### src/rtl/dpmem_arbiter_pkg.sv
`default_nettype none
// ============================================================================
// Module      : dpmem_arbiter_pkg
// Description : Shared types and constants for the dual-port memory arbiter:
//               requester index type, requester count and the value the
//               round-robin priority pointers take in reset.
// Revision    : 1.0 - initial release
// ============================================================================
package dpmem_arbiter_pkg;

  // Index of a requester (0 or 1)
  typedef logic req_idx_t;

  // Number of requesters sharing each memory port
  localparam int unsigned c_num_req = 2;

  // Priority pointer value after reset: requester 0 wins first contention
  localparam req_idx_t c_ptr_rst = 1'b0;

endpackage : dpmem_arbiter_pkg
`default_nettype wire

### src/rtl/rr_arb2.sv
`default_nettype none
// ============================================================================
// Module      : rr_arb2
// Description : Two-way round-robin arbiter. Grants are combinational from
//               the same-cycle requests; the priority pointer moves to the
//               requester that was not granted whenever a grant is issued and
//               holds otherwise.
// Ports       : clk    - clock, pointer updates on rising edge
//               reset  - asynchronous active-high reset (pointer -> 0)
//               i_req  - request vector, bit N from requester N
//               o_gnt  - one-hot (or zero) grant vector
// Revision    : 1.0 - initial release
// ============================================================================
module rr_arb2
  import dpmem_arbiter_pkg::*;
(
  input  logic                 clk,
  input  logic                 reset,
  input  logic [c_num_req-1:0] i_req,
  output logic [c_num_req-1:0] o_gnt
);

  req_idx_t             r_ptr;
  logic [c_num_req-1:0] w_gnt;

  always_comb begin
    w_gnt = '0;
    case (i_req)
      2'b01:   w_gnt = 2'b01;
      2'b10:   w_gnt = 2'b10;
      // Contention: the pointer holder wins
      2'b11:   w_gnt = (r_ptr == 1'b1) ? 2'b10 : 2'b01;
      default: w_gnt = '0;
    endcase
  end

  // After a grant, priority passes to the other requester. w_gnt[1] is the
  // granted index whenever any grant is active.
  always_ff @(posedge clk or posedge reset) begin
    if (reset) begin
      r_ptr <= c_ptr_rst;
    end else if (|w_gnt) begin
      r_ptr <= ~w_gnt[1];
    end
  end

  assign o_gnt = w_gnt;

endmodule : rr_arb2
`default_nettype wire

### src/rtl/dpmem_arbiter.sv
`default_nettype none
// ============================================================================
// Module      : dpmem_arbiter
// Description : Arbitrates two write requesters and two read requesters onto
//               an external dual-port memory with registered (one-cycle) read
//               data. Write and read ports use independent round-robin
//               arbiters. Read results come back one cycle after the grant
//               tagged with the owning requester.
// Config      : DPMEM_ARB_WR_FWD_EN - when defined, a read granted in the
//               same cycle as a write to the same address returns the new
//               write data; otherwise it returns the old memory contents.
// Ports       : clk, reset                 - clock, async active-high reset
//               wN_req/wN_adr/wN_dat/wN_gnt - write requester N (N=0,1)
//               rN_req/rN_adr/rN_gnt        - read requester N
//               r_valid/r_id/r_dat          - read response
//               mem_wr_en/mem_wr_adr/mem_dat_in/mem_rd_adr - memory drive
//               mem_dat_out                 - memory registered read data
// Revision    : 1.0 - initial release
// ============================================================================
module dpmem_arbiter
  import dpmem_arbiter_pkg::*;
#(
  parameter int DATA_SIZE = 16,
  parameter int ADDR_SIZE = 16
) (
  input  logic                 clk,
  input  logic                 reset,
  input  logic                 w0_req,
  input  logic [ADDR_SIZE-1:0] w0_adr,
  input  logic [DATA_SIZE-1:0] w0_dat,
  output logic                 w0_gnt,
  input  logic                 w1_req,
  input  logic [ADDR_SIZE-1:0] w1_adr,
  input  logic [DATA_SIZE-1:0] w1_dat,
  output logic                 w1_gnt,
  input  logic                 r0_req,
  input  logic [ADDR_SIZE-1:0] r0_adr,
  output logic                 r0_gnt,
  input  logic                 r1_req,
  input  logic [ADDR_SIZE-1:0] r1_adr,
  output logic                 r1_gnt,
  output logic                 r_valid,
  output logic                 r_id,
  output logic [DATA_SIZE-1:0] r_dat,
  output logic                 mem_wr_en,
  output logic [ADDR_SIZE-1:0] mem_wr_adr,
  output logic [DATA_SIZE-1:0] mem_dat_in,
  output logic [ADDR_SIZE-1:0] mem_rd_adr,
  input  logic [DATA_SIZE-1:0] mem_dat_out
);

  logic [c_num_req-1:0] w_wgnt;
  logic [c_num_req-1:0] w_rgnt;
  logic                 r_rvalid;
  req_idx_t             r_rid;

  rr_arb2 u_wr_arb (
    .clk   (clk),
    .reset (reset),
    .i_req ({w1_req, w0_req}),
    .o_gnt (w_wgnt)
  );

  rr_arb2 u_rd_arb (
    .clk   (clk),
    .reset (reset),
    .i_req ({r1_req, r0_req}),
    .o_gnt (w_rgnt)
  );

  assign w0_gnt = w_wgnt[0];
  assign w1_gnt = w_wgnt[1];
  assign r0_gnt = w_rgnt[0];
  assign r1_gnt = w_rgnt[1];

  // Memory side: granted requester's address/data, all zero when idle
  assign mem_wr_en  = |w_wgnt;
  assign mem_wr_adr = w_wgnt[1] ? w1_adr : (w_wgnt[0] ? w0_adr : '0);
  assign mem_dat_in = w_wgnt[1] ? w1_dat : (w_wgnt[0] ? w0_dat : '0);
  assign mem_rd_adr = w_rgnt[1] ? r1_adr : (w_rgnt[0] ? r0_adr : '0);

  // Response tag tracks the memory's one-cycle read latency
  always_ff @(posedge clk or posedge reset) begin
    if (reset) begin
      r_rvalid <= 1'b0;
      r_rid    <= 1'b0;
    end else begin
      r_rvalid <= |w_rgnt;
      if (|w_rgnt) begin
        r_rid <= w_rgnt[1];
      end
    end
  end

  assign r_valid = r_rvalid;
  assign r_id    = r_rid;

`ifdef DPMEM_ARB_WR_FWD_EN
  // The memory reads old data on a same-address collision; capture the
  // write data and substitute it in the response cycle.
  logic                 r_fwd_hit;
  logic [DATA_SIZE-1:0] r_fwd_dat;

  always_ff @(posedge clk or posedge reset) begin
    if (reset) begin
      r_fwd_hit <= 1'b0;
      r_fwd_dat <= '0;
    end else begin
      r_fwd_hit <= mem_wr_en && (|w_rgnt) && (mem_wr_adr == mem_rd_adr);
      r_fwd_dat <= mem_dat_in;
    end
  end

  assign r_dat = r_fwd_hit ? r_fwd_dat : mem_dat_out;
`else
  assign r_dat = mem_dat_out;
`endif

endmodule : dpmem_arbiter
`default_nettype wire

### config.mk
export PLATFORM = ihp-sg13g2
export DESIGN_NAME = dpmem_arbiter
export DESIGN_NICKNAME = d
export VERILOG_FILES = /design/src/rtl/dpmem_arbiter_pkg.sv /design/src/rtl/rr_arb2.sv /design/src/rtl/dpmem_arbiter.sv
export SDC_FILE = /design/constraint.sdc
export NUM_CORES = 1
export LEC_CHECK = 0
export BUFFER_PORTS_ARGS = -buffer_cell sg13g2_buf_2
export CORE_MARGIN = 20
export CORE_UTILIZATION = 33
export DETAILED_ROUTE_END_ITERATION = 16
export PLACE_DENSITY = 0.83
export SKIP_LAST_GASP = 1
export SLEW_MARGIN = 20
export SYNTH_ARGS = -nofsm -noshare
export SYNTH_HDL_FRONTEND = slang
export SYNTH_SLANG_ARGS = --single-unit
export TNS_END_PERCENT = 20
### constraint.sdc
create_clock -name clk -period 1.1 [get_ports clk]
set_clock_uncertainty 0.15 [all_clocks]
set_input_delay 0.055 -clock clk [delete_from_list [all_inputs] [get_ports clk]]
set_output_delay 0.055 -clock clk [all_outputs]
set_load 0.01 [all_outputs]
# After elaboration in Yosys (flattened, before gate mapping)
# Cells that the tools add are included.
[word_totals]
regBits = 4
latchBits = 0
ramBits = 0
romBits = 0
out_inout_bits = 71
wordCells = 24
memories = 0
[op_classes]
addsub = 0
mul = 0
div_mod_pow = 0
magnitude_cmp = 0
n_eq_ne = 6
shift = 0
n_mux = 10
bitwise = 2
reduce_logical = 2
[ops]
columns = ["operator", "count"]
rows = [
  ["2-to-1 mux 16 bit", 6],
  ["one-hot mux 2 bit (3 select lines)", 2],
  ["== test 2 bit (second input constant)", 4],
  ["== test 2 x 1 -> 1 bit (second input constant)", 2],
  ["2-to-1 mux 2 bit", 2],
  ["OR reduction 2 bit", 2],
  ["inverter 1 bit", 2],
]

# Depth between registers and ports, before layout
# Gate-level depths: netlist of the first run.
[logic_depth]
depth_word = 4
depth_mapped = 5

# Modules after synthesis
# From an unflattened synthesis of the first run, not the netlist that was laid out.
[hier_totals]
cells_unflattened = 196
area_unflattened_um2 = 1796.3
[by_module_without_submodules]
columns = ["module", "n_inst", "cells_per_inst", "area_each_um2"]
rows = [
  ["dpmem_arbiter", 1, 180, 1589.4],
  ["rr_arb2", 2, 8, 103.4],
]

# Least setup slack after synthesis of the first run
# Ideal clock, no wire load.
[synth_path]
kind = "reg-to-reg"
start = "reg u_rd_arb.r_ptr"
end = "reg r_rid, in the netlist r_id"
setup_ns = 0.119
t_arrival_ns = 0.639
t_required_ns = 0.831
slack_ns = 0.192
path_stages_with_launch = 6
period_less_slack_ns = 0.908
cell_sequence = "dfrbpq_1 nand2b_2 buf_8 buf_8 and2_1 a21o_1"
[synth_between]
elab_chain_len = 3
[synth_lines]
columns = ["element", "line_no", "source"]
rows = [
  ["start, declared", "rr_arb2.sv:23", "req_idx_t r_ptr;"],
  ["start signal, assigned", "rr_arb2.sv:41", "r_ptr <= c_ptr_rst;"],
  ["start signal, assigned", "rr_arb2.sv:43", "r_ptr <= ~w_gnt[1];"],
  ["2-to-1 mux 2 bit (*)", "rr_arb2.sv:32", "2'b11: w_gnt = (r_ptr == 1'b1) ? 2'b10 : 2'b01;"],
  ["one-hot mux 2 bit (3 select lines) (*)", "rr_arb2.sv:28", "case (i_req)"],
  ["named net r1_gnt", "dpmem_arbiter.sv:41", "output logic r1_gnt,"],
  ["OR reduction 2 bit", "dpmem_arbiter.sv:89", "if (|w_rgnt) begin"],
  ["end signal, assigned", "dpmem_arbiter.sv:90", "r_rid <= w_rgnt[1];"],
  ["end, declared", "dpmem_arbiter.sv:55", "req_idx_t r_rid;"],
]
# Mark *: on every way through the listed nets, which the timed path passes. The rest lies on a longest branch.
# A chain may end at the register's enable or synchronous reset.

# Worst setup path after layout of the first run
[layout_path]
start = "reg u_wr_arb.r_ptr"
end = "out mem_dat_in[12]"
[layout_between]
elab_chain_len = 4
[layout_lines]
columns = ["element", "line_no", "source"]
rows = [
  ["start, declared", "rr_arb2.sv:23", ""],
  ["start signal, assigned", "rr_arb2.sv:41", ""],
  ["start signal, assigned", "rr_arb2.sv:43", ""],
  ["2-to-1 mux 2 bit (*)", "rr_arb2.sv:32", ""],
  ["one-hot mux 2 bit (3 select lines) (*)", "rr_arb2.sv:28", ""],
  ["2-to-1 mux 16 bit", "dpmem_arbiter.sv:79", "assign mem_dat_in = w_wgnt[1] ? w1_dat : (w_wgnt[0] ? w0_dat : '0);"],
  ["2-to-1 mux 16 bit (*)", "dpmem_arbiter.sv:79", ""],
  ["end, declared", "dpmem_arbiter.sv:47", "output logic [DATA_SIZE-1:0] mem_dat_in,"],
]
# Mark *: on every way between the ends. The rest lies on a longest branch, timed or not.

==> key figures, run 1 <==
Synthesis
  – Avg Cell Area, Syn: 13.3 sq um
  – Largest cells by area after synthesis: a21o_1, and3_1, buf_8
  – Post-Synthesis Cell Area: 1960 sq um
  – Largest family of logic cells by synthesized area: compound AO/OA/AOI/OAI gates
  – Post-synthesis register bit count: 4
  – Post-synth top area share: 31.7%
  – Post-synthesis mux area share: 0%
  – Warnings, synthesis: 1
  – Post-synth cell types: 14
  – Xor/xnor share of the synthesized area: 0%
  – Post-Synthesis Cells: 148
  – Compound-cell area share of the yosys netlist: 34.1%
  – Sequential share of the synthesized area: 9.97%
  – Post-synth top area cell: a21o_1
  – Simple-Gate Fraction of Synth Area: 34.1%
  – Syn nets: 266

Pwr
  – Part of the power in the clock network: 12.8%
  – VDD IR max: 2930 uV
  – Combinational power share: 66.4%
  – Leakage power: 145 nW
  – P_int: 731 uW
  – Pwr Density: 284 nW/um^2
  – Net Sw Frac: 30.9%
  – Power, Total: 1.06 mW
  – NetSw: 327 uW
  – Seq pwr share: 20.8%

Route
  – First-pass DRT Iterations: 4
  – Initial DRC Count: 65
  – Vias: 1620
  – DRT Metal2 WL: 4.70 mm
  – DRC: 0
  – Final Routed Wirelength: 9.49 mm
  – DR WL Metal4: 27 um
  – Vias per inst: 4.98
  – Post-route ant nets: 0
  – Metal3 routed WL: 4.77 mm
  – Wirelength per Cell: 29.2 um

GRT
  – Tot GR Track Use: 8.76%
  – Initial antenna violation count: 0
  – Via count of the first global-routing pass: 1680
  – First-pass GRT wire length: 12.9 mm
  – Grt total ovfl: 0
  – Largest net degree at the start of global routing: 9

Run status
  – Status: finished with violations
  – Failing checks: setup timing

Critical path
  – Crit path capture type: output pin
  – CP Data Arrival Time: 0.94 ns
  – Startpoint Class: flip-flop
  – CP max FO: 6
  – Reg2reg path depth: 3
  – FF-to-FF Start: u_rd_arb.r_ptr
  – Critical Path RT: 0.89 ns
  – Critical path type: flip-flop to output pin
  – R2r setup slk: 0.30 ns
  – FF-to-FF End: r_id

STA
  – Max-slew violations: 0
  – Count of final setup violators: 35
  – Final min period: 1.15 ns
  – Endpoints failing hold: 0
  – Worst Tran Pin Value: 0.151 ns
  – Crit share post-route: 104%
  – WHS: 0.0124 ns
  – Fmax achieved: 0.871 GHz
  – RSZ-0062 raised after global routing: true
  – Max transition margin: 94.0%
  – Max-fanout violation count: 0
  – Final setup margin: -0.0485 ns

CTS
  – CTS tree: built
  – CTS Sinks: 4
  – Clock buffer depth: 2
  – Clock latency on the worst-skew pair: 0.15 ns
  – Num CTS Buffers: 3
  – H-tree depth: 1
  – Clk root buf: buf_4
  – CTS clk-pin slew, worst paths: 0.03 ns

Layout
  – Synth-to-Final Area Change: 90.0%
  – Filler cell count: 302
  – Share of layout cells above drive strength 1: 54.8%
  – Layout net count: 445
  – Commonest non-fill, non-tap cells in the layout: buf_2, a21o_1, and3_1, dlygate4sd3_1, buf_1
  – Area of the multi-input gates: 1340 sq um
  – FF/Latch Area: 198 sq um
  – Antenna diodes: 0
  – Most common cell after layout, fill and taps aside: buf_2

Job
  – Max_cap viols: 0

Floorplanning
  – Die area: 13700 sq um
  – Tap cells: 0
  – Die Ht: 117 um
  – Initial core utilization: 35.6%
  – Core area: 5520 sq um
  – Num rows: 19
  – Chip Width: 117 um
  – Top Ports: 189

Place
  – Port Buffers: 156
  – GPL Wtd Cong: 0.618
  – Post-DP HPWL: 7.42 mm

Hold path
  – Worst hold path class: input port to async pin
[stage by stage]
step / area (sq um) / util, % / setup WS, ns / TNS [ns] / std cells
floorplan: 1970 / - / 0.192 / 0 / 148
global placement: 3180 / 57.7 / 0.104 / 0 / 296
detailed placement: 3180 / 57.7 / 0.0701 / 0 / 296
CTS: 3620 / 65.6 / -0.0527 / -1.24 / 324
global route: 3730 / 67.7 / -0.0896 / -3.26 / 325
finish: 3730 / 67.7 / -0.0485 / -1.01 / 325
[sequential cells by signal, summed over array words and instances (netlist names)]
| name | cells |
|---|---|
| r_id | 1 |
| r_valid | 1 |
| u_rd_arb.r_ptr | 1 |
| u_wr_arb.r_ptr | 1 |
[worst max-delay path by stage]
| stage | start | endpoint | slack [ns] | cells past startpoint |
|---|---|---|---|---|
| floorplan | u_rd_arb.r_ptr | r_id | 0.19 | 5 |
| global route | u_wr_arb.r_ptr | mem_dat_in[10] | -0.09 | 6 |
| detailed placement | u_wr_arb.r_ptr | mem_wr_adr[12] | 0.07 | 6 |
| CTS | u_wr_arb.r_ptr | mem_dat_in[12] | -0.05 | 6 |
| finish | u_wr_arb.r_ptr | mem_dat_in[12] | -0.05 | 6 |
| global placement | u_wr_arb.r_ptr | mem_dat_in[3] | 0.10 | 6 |
[cell usage after synthesis, drive strengths merged]
| library cell | n |
|---|---|
| o21ai | 2 |
| and2 | 2 |
| nand2b | 2 |
| inv | 5 |
| a21oi | 2 |
| and3 | 48 |
| a21o | 49 |
| dfrbpq | 4 |
| buf | 32 |
| or2 | 2 |
[metal layers]
metal / part of all wire, % / GRT usage [%] / vias up
Metal5: 0 / 0 / -
Metal4: 0.28 / 0 / 0
Metal3: 50 / 15.4 / 12
Metal2: 49 / 20.2 / 739
Metal1: - / - / 869
[power by group through the flow]
| stage | logic (mW) | registers [mW] | clock network (mW) |
|---|---|---|---|
| floorplan | 0.335 | 0.220 | 0 |
| global route | 0.748 | 0.222 | 0.148 |
| detailed placement | 0.575 | 0.220 | 0 |
| global placement | 0.564 | 0.220 | 0 |
| finish | 0.703 | 0.220 | 0.136 |
| CTS | 0.652 | 0.220 | 0.139 |
[worst max-delay path, stage by stage, from the launching register on]
cell and delay [ns]:
dfrbpq_2 0.19, nand2b_2 0.14, buf_8 0.11, buf_8 0.08, and3_1 0.08, a21o_1 0.11
buf_2 0.09
[cell type report]
| type | count | area share, % |
|---|---|---|
| Clock buffer | 3 | 1.17 |
| Timing Repair Buffer | 206 | 56.8 |
| Multi-Input combinational cell | 107 | 36.0 |
| Sequential cell | 4 | 5.30 |
| Inverter | 5 | 0.777 |
[kinds of logic after synthesis]
family	after synthesis
AND/OR/NAND/NOR	54
flip-flops	4
buffers and inverters	37
AO/OA/AOI/OAI	53
[repair_timing]
item / CTS / global route
hold endpoints to repair: 18 / 0
endpoints found under the setup margin: 40 / 46
pin swaps: 5 / 7
gates cloned: 0 / 0
gates resized for setup: 6 / 11
setup buffers: 6 / 1
hold buffers: 19 / 0
Note: power is estimated with default switching activity, not from simulation.
==> run 2: changes to the inputs <==
Settings changed: ABC_AREA set to 1, BUFFER_PORTS_ARGS -buffer_cell sg13g2_buf_2 to -buffer_cell sg13g2_buf_4, CORE_UTILIZATION 33 to 34, PLACE_DENSITY 0.83 to 0.84.
==> run 2 against run 1 <==
The run still ends with setup timing unresolved. Critical path type unchanged. Die area up 1.3%. Critical path depth unchanged. Power up 12%. Final cell count up 16%. Largest power group unchanged.
==> key figures, run 2 <==
Pwr
  – Leakage power: 119 nW
  – VDD IR max: 4430 uV
  – Power, Total: 1.19 mW
  – Pwr Density: 265 nW/um^2

Critical path
  – Critical path type: flip-flop to output pin
  – R2r setup slk: 0.28 ns
  – FF-to-FF End: u_wr_arb.r_ptr
  – FF-to-FF Start: u_wr_arb.r_ptr
  – CP max FO: 8
  – Critical Path RT: 0.89 ns
  – Startpoint Class: flip-flop
  – CP Data Arrival Time: 0.90 ns
  – Crit path capture type: output pin
  – Reg2reg path depth: 4

Synthesis
  – Post-Synthesis Cells: 206
  – Synth top cells by count: nand3_1, nand2_1, buf_1
  – Syn nets: 324
  – Post-synth top area cell: nand3_1
  – Post-synthesis register bit count: 4
  – Avg Cell Area, Syn: 10.0 sq um
  – Warnings, synthesis: 1
  – Most frequent cell after synthesis: nand3_1
  – Post-Synthesis Cell Area: 2060 sq um
  – Sequential share of the synthesized area: 9.50%
  – Post-synth top area share: 42.2%
  – Top FF cell, synth: dfrbpq_1
  – Post-synth cell types: 14
  – Largest cells by area after synthesis: nand3_1, nand2_1, buf_8

STA
  – WHS: 0.0204 ns
  – RSZ-0062 raised after global routing: true
  – Final setup margin: -0.00938 ns
  – Endpoints failing hold: 0
  – Max-slew violations: 0
  – Count of final setup violators: 2
  – Max transition margin: 93.4%
  – Worst Tran Pin Value: 0.164 ns
  – Crit share post-route: 101%
  – Max-fanout violation count: 0
  – Fmax achieved: 0.901 GHz
  – Final min period: 1.11 ns
  – Setup tns final: -0.0156 ns

Place
  – Port Buffers: 156
  – Post-Place Cells: 355
  – GPL Wtd Cong: 0.611
  – Post-DP HPWL: 8.80 mm
  – Dpl ws: 0.130 ns
  – Post-DP Area: 4070 sq um

CTS
  – Num CTS Buffers: 3
  – CTS tree: built
  – CTS clk-pin slew, worst paths: 0.03 ns
  – Clk root buf: buf_4
  – H-tree depth: 1
  – CTS Sinks: 4
  – Clock latency on the worst-skew pair: 0.15 ns
  – Clock buffer depth: 2

GRT
  – Grt total ovfl: 0
  – Initial antenna violation count: 0
  – Tot GR Track Use: 10.4%
  – Largest net degree at the start of global routing: 9
  – First-pass GRT wire length: 15.5 mm
  – Via count of the first global-routing pass: 1983

Run status
  – Failing checks: setup timing
  – Status: finished with violations

Route
  – Initial DRC Count: 91
  – DRC: 0
  – Vias per inst: 5.09
  – Vias: 1925
  – First-pass DRT Iterations: 4
  – Final Routed Wirelength: 10.9 mm
  – Post-route ant nets: 0
  – Wirelength per Cell: 28.9 um

Layout
  – Layout net count: 498
  – Commonest non-fill, non-tap cells in the layout: buf_4, nand3_1, nand2_1, buf_1, dlygate4sd3_1
  – Non-Filler Instances: 378
  – Area of the multi-input gates: 1340 sq um
  – Antenna diodes: 0
  – Filler cell count: 255
  – FF/Latch Area: 198 sq um
  – Final std cell area, no fill: 4480 sq um
  – Synth-to-Final Area Change: 117%
  – Share of layout cells above drive strength 1: 46.8%
  – Most common cell after layout, fill and taps aside: buf_4
  – Fin util: 80.7%

Floorplanning
  – Die Ht: 118 um
  – Num rows: 19
  – Core area: 5550 sq um
  – Top Ports: 189
  – Die area: 13900 sq um
  – Tap cells: 0
  – Initial core utilization: 37.2%
  – Chip Width: 118 um

Job
  – Max_cap viols: 0

Hold path
  – Worst hold path class: input port to async pin
## run 2: report_power, final
| part | internal (mW) | total, mW | switching (mW) |
|---|---|---|---|
| clock | 0.0989 | 0.139 | 0.0400 |
| sequential | 0.212 | 0.220 | 0.00826 |
| combinational | 0.491 | 0.829 | 0.337 |
| total | 0.802 | 1.19 | 0.386 |
## run 2: worst max path at each step
stage,from,end,slack (ns),cells past startpoint
2_1_floorplan,u_wr_arb.r_ptr,mem_dat_in[6],0.34,5
3_3_place_gp,u_wr_arb.r_ptr,mem_wr_adr[1],0.18,6
3_5_place_dp,u_wr_arb.r_ptr,mem_wr_adr[2],0.13,6
4_1_cts,u_wr_arb.r_ptr,mem_dat_in[0],-0.008,6
5_1_grt,u_rd_arb.r_ptr,mem_rd_adr[7],-0.06,5
6_report,u_wr_arb.r_ptr,mem_wr_adr[12],-0.009,6
## run 2: cell families (layout without fill, tap and decap cells)
family / after synthesis / after routing / synth area share (%)
compound gates: 5 / 5 / 2.20
buf+inv: 45 / 217 / 25.6
simple gates: 152 / 152 / 62.7
flops: 4 / 4 / 9.50
## run 2: timing repair
item,in CTS,in global routing
setup buffers,0,3
gates cloned,0,0
endpoints found under the hold margin,19,0
resized for setup,1,14
hold buffers,17,0
endpoints found under the setup margin,11,47
## run 2: metal layers
layer / vias up / wire, um / global-route usage, %
Metal1: 1024 / - / -
Metal2: 881 / 5290 / 23.9
Metal4: 0 / 72 / 0
Metal3: 20 / 5580 / 18.4
Metal5: - / 0 / 0
## run 2: final cells by class
class                      instances  share of cell area [%]
inverter                           9                    1.22
multi-input combinational        157                    29.9
clock buffer                       3                   0.972
sequential                         4                    4.41
timing repair buffer             205                    63.5
## run 2: worst max-delay path, stage by stage (launching register included)
cell	delay, ns
dfrbpq_2	0.20
inv_4	0.04
nand2_2	0.10
buf_1	0.15
nand3_1	0.10
nand2_1	0.06
buf_4	0.10
==> run 3: changes to the inputs <==
Settings changed: ABC_AREA 1 to not set, CELL_PAD_IN_SITES_DETAIL_PLACEMENT set to 1, CELL_PAD_IN_SITES_GLOBAL_PLACEMENT set to 2, CORE_UTILIZATION 34 to 14, CTS_CLUSTER_SIZE set to 8, PLACE_DENSITY 0.84 to not set, PLACE_DENSITY_LB_ADDON set to 0.1.
==> run 3 against run 2 <==
The flow still finishes with violations (setup timing). Global-route usage is 4.7 points lower. Die area is 81% higher. Hold slack worse by 0.0024 ns. Routed wire length is 0.78% lower. Clock-buffer cell count stayed put. Final cell count is 15% lower. Sequential power hardly changed. Utilization is 47 points lower. Largest cell class unchanged.
==> key figures, run 3 (same netlist as run 1, synthesis figures left out) <==
Route
  – Post-route ant nets: 0
  – DR WL Metal4: 34 um
  – Vias per inst: 5.04
  – DRC: 0
  – Initial DRC Count: 29
  – Final Routed Wirelength: 10.9 mm
  – First-pass DRT Iterations: 4
  – Metal3 routed WL: 5.41 mm
  – Wirelength per Cell: 33.6 um
  – Vias: 1628
  – DRT Metal2 WL: 5.42 mm

CTS
  – Clk root buf: buf_4
  – H-tree depth: 1
  – CTS Sinks: 4
  – CTS tree: built
  – Clock latency on the worst-skew pair: 0.15 ns
  – Num CTS Buffers: 3
  – Clock buffer depth: 2
  – CTS clk-pin slew, worst paths: 0.03 ns

Critical path
  – Startpoint Class: flip-flop
  – Crit path top cell by count: buf_4
  – Crit path capture type: output pin
  – Crit-path slowest cell: dfrbpq_2
  – Critical Path RT: 0.89 ns
  – CP Data Arrival Time: 0.93 ns
  – Critical path type: flip-flop to output pin
  – Crit-path cells: nand2b_2 -> buf_8 -> buf_4 -> and3_1 -> a21o_1 -> buf_4
  – CP max FO: 4
  – Max stage delay on crit path: 0.19 ns

Place
  – Post-DP Area: 4020 sq um
  – Post-DP HPWL: 9.06 mm
  – Post-Place Cells: 294
  – GPL Wtd Cong: 0.602
  – Port Buffers: 156

Pwr
  – Pwr Density: 267 nW/um^2
  – VDD IR max: 2230 uV
  – Leakage power: 578 nW

STA
  – Max-slew violations: 0
  – Max transition margin: 94.0%
  – Endpoints failing hold: 0
  – Crit share post-route: 103%
  – RSZ-0062 raised after global routing: true
  – Worst Tran Pin Value: 0.150 ns
  – Max-fanout violation count: 0
  – Final setup margin: -0.0377 ns
  – Count of final setup violators: 23
  – Final min period: 1.14 ns
  – Fmax achieved: 0.879 GHz

Layout
  – Final std cell area, no fill: 4480 sq um
  – Share of layout cells above drive strength 1: 55.1%
  – Layout net count: 443
  – Synth-to-Final Area Change: 128%
  – Most common cell after layout, fill and taps aside: buf_4
  – Commonest non-fill, non-tap cells in the layout: buf_4, a21o_1, and3_1, dlygate4sd3_1, buf_1
  – Fin util: 33.5%
  – Non-Filler Instances: 323
  – Antenna diodes: 0

Floorplanning
  – Chip Width: 158 um
  – Die area: 25100 sq um
  – Die Ht: 158 um
  – Num rows: 30
  – Core area: 13400 sq um
  – Initial core utilization: 14.7%
  – Tap cells: 0
  – Top Ports: 189

GRT
  – Largest net degree at the start of global routing: 9
  – Via count of the first global-routing pass: 1921
  – Tot GR Track Use: 5.67%
  – Grt total ovfl: 0
  – First-pass GRT wire length: 15.6 mm
  – Initial antenna violation count: 0

Run status
  – Status: finished with violations
  – Failing checks: setup timing

Hold path
  – Worst hold path class: input port to async pin

Job
  – Max_cap viols: 0
[run 3: changes by cell type in the layout (fill, tap and decap cells not counted), sizes merged, moves of 2 or more]
cell	delta
a21o	+49
and2	+2
and3	+48
buf	-3
dlygate4sd3	+2
inv	-4
nand2	-54
nand3	-96
or2	+2
[run 3: path summary, 6_finish.rpt]
check	from	endpoint	slack, ns	depth (start not counted)
worst max-delay path	u_wr_arb.r_ptr	mem_dat_in[15]	-0.04	6
worst min-delay path	reset	r_id	0.02	2
worst max register to register	u_rd_arb.r_ptr	u_rd_arb.r_ptr	0.02	3
worst min register to register	r_id	r_id	0.17	1
max in group asynchronous	reset	r_valid	0.76	2
min in group clk	r1_req	u_rd_arb.r_ptr	0.08	3
[run 3: where the power goes]
group          internal (mW)  switching [mW]  total (mW)
logic                  0.548           0.286       0.834
clock network         0.0990          0.0419       0.141
registers              0.213         0.00757       0.221
[run 3: layout make-up]
cell class	count	area [sq um]
Clock buffer	3	43.5
Fill cell	999	8910
Inverter	5	29.0
Sequential cell	4	198
Multi-Input combinational cell	107	1340
Timing Repair Buffer	204	2870
[run 3: critical path: cells and delay by family, from the launching register on]
| kind | cells | cell delay, ns |
|---|---|---|
| AOI/OAI and AO/OA | 1 | 0.08 |
| and+or+nand+nor | 2 | 0.24 |
| buffers and inverters | 3 | 0.25 |
| DFF | 1 | 0.19 |
[run 3: per-layer routing]
metal	GRT usage [%]	part of all wire (%)
Metal2	13.0	50
Metal3	10.0	50
Metal4	0	0.31
Metal5	0	0
[run 3: timing repair]
action	in CTS	in global routing
endpoints found under the hold margin	19	0
pin swaps	0	6
resized for setup	7	6
hold buffers	19	0
setup endpoints to repair	45	49
setup buffers	5	3
[run 3: metrics by stage]
stage | TNS, ns | hold slack [ns] | power (mW) | worst slack, ns
final | -0.475 | 0.0180 | 1.20 | -0.0377
after global placement | 0 | -0.0400 | 0.984 | 0.0606
after floorplan | 0 | 0.0102 | 0.555 | 0.192
after global routing | -3.15 | 0.0299 | 1.27 | -0.0854
after detailed placement | 0 | -0.0400 | 0.981 | 0.0236
after CTS | -2.35 | 0.0313 | 1.20 | -0.0768
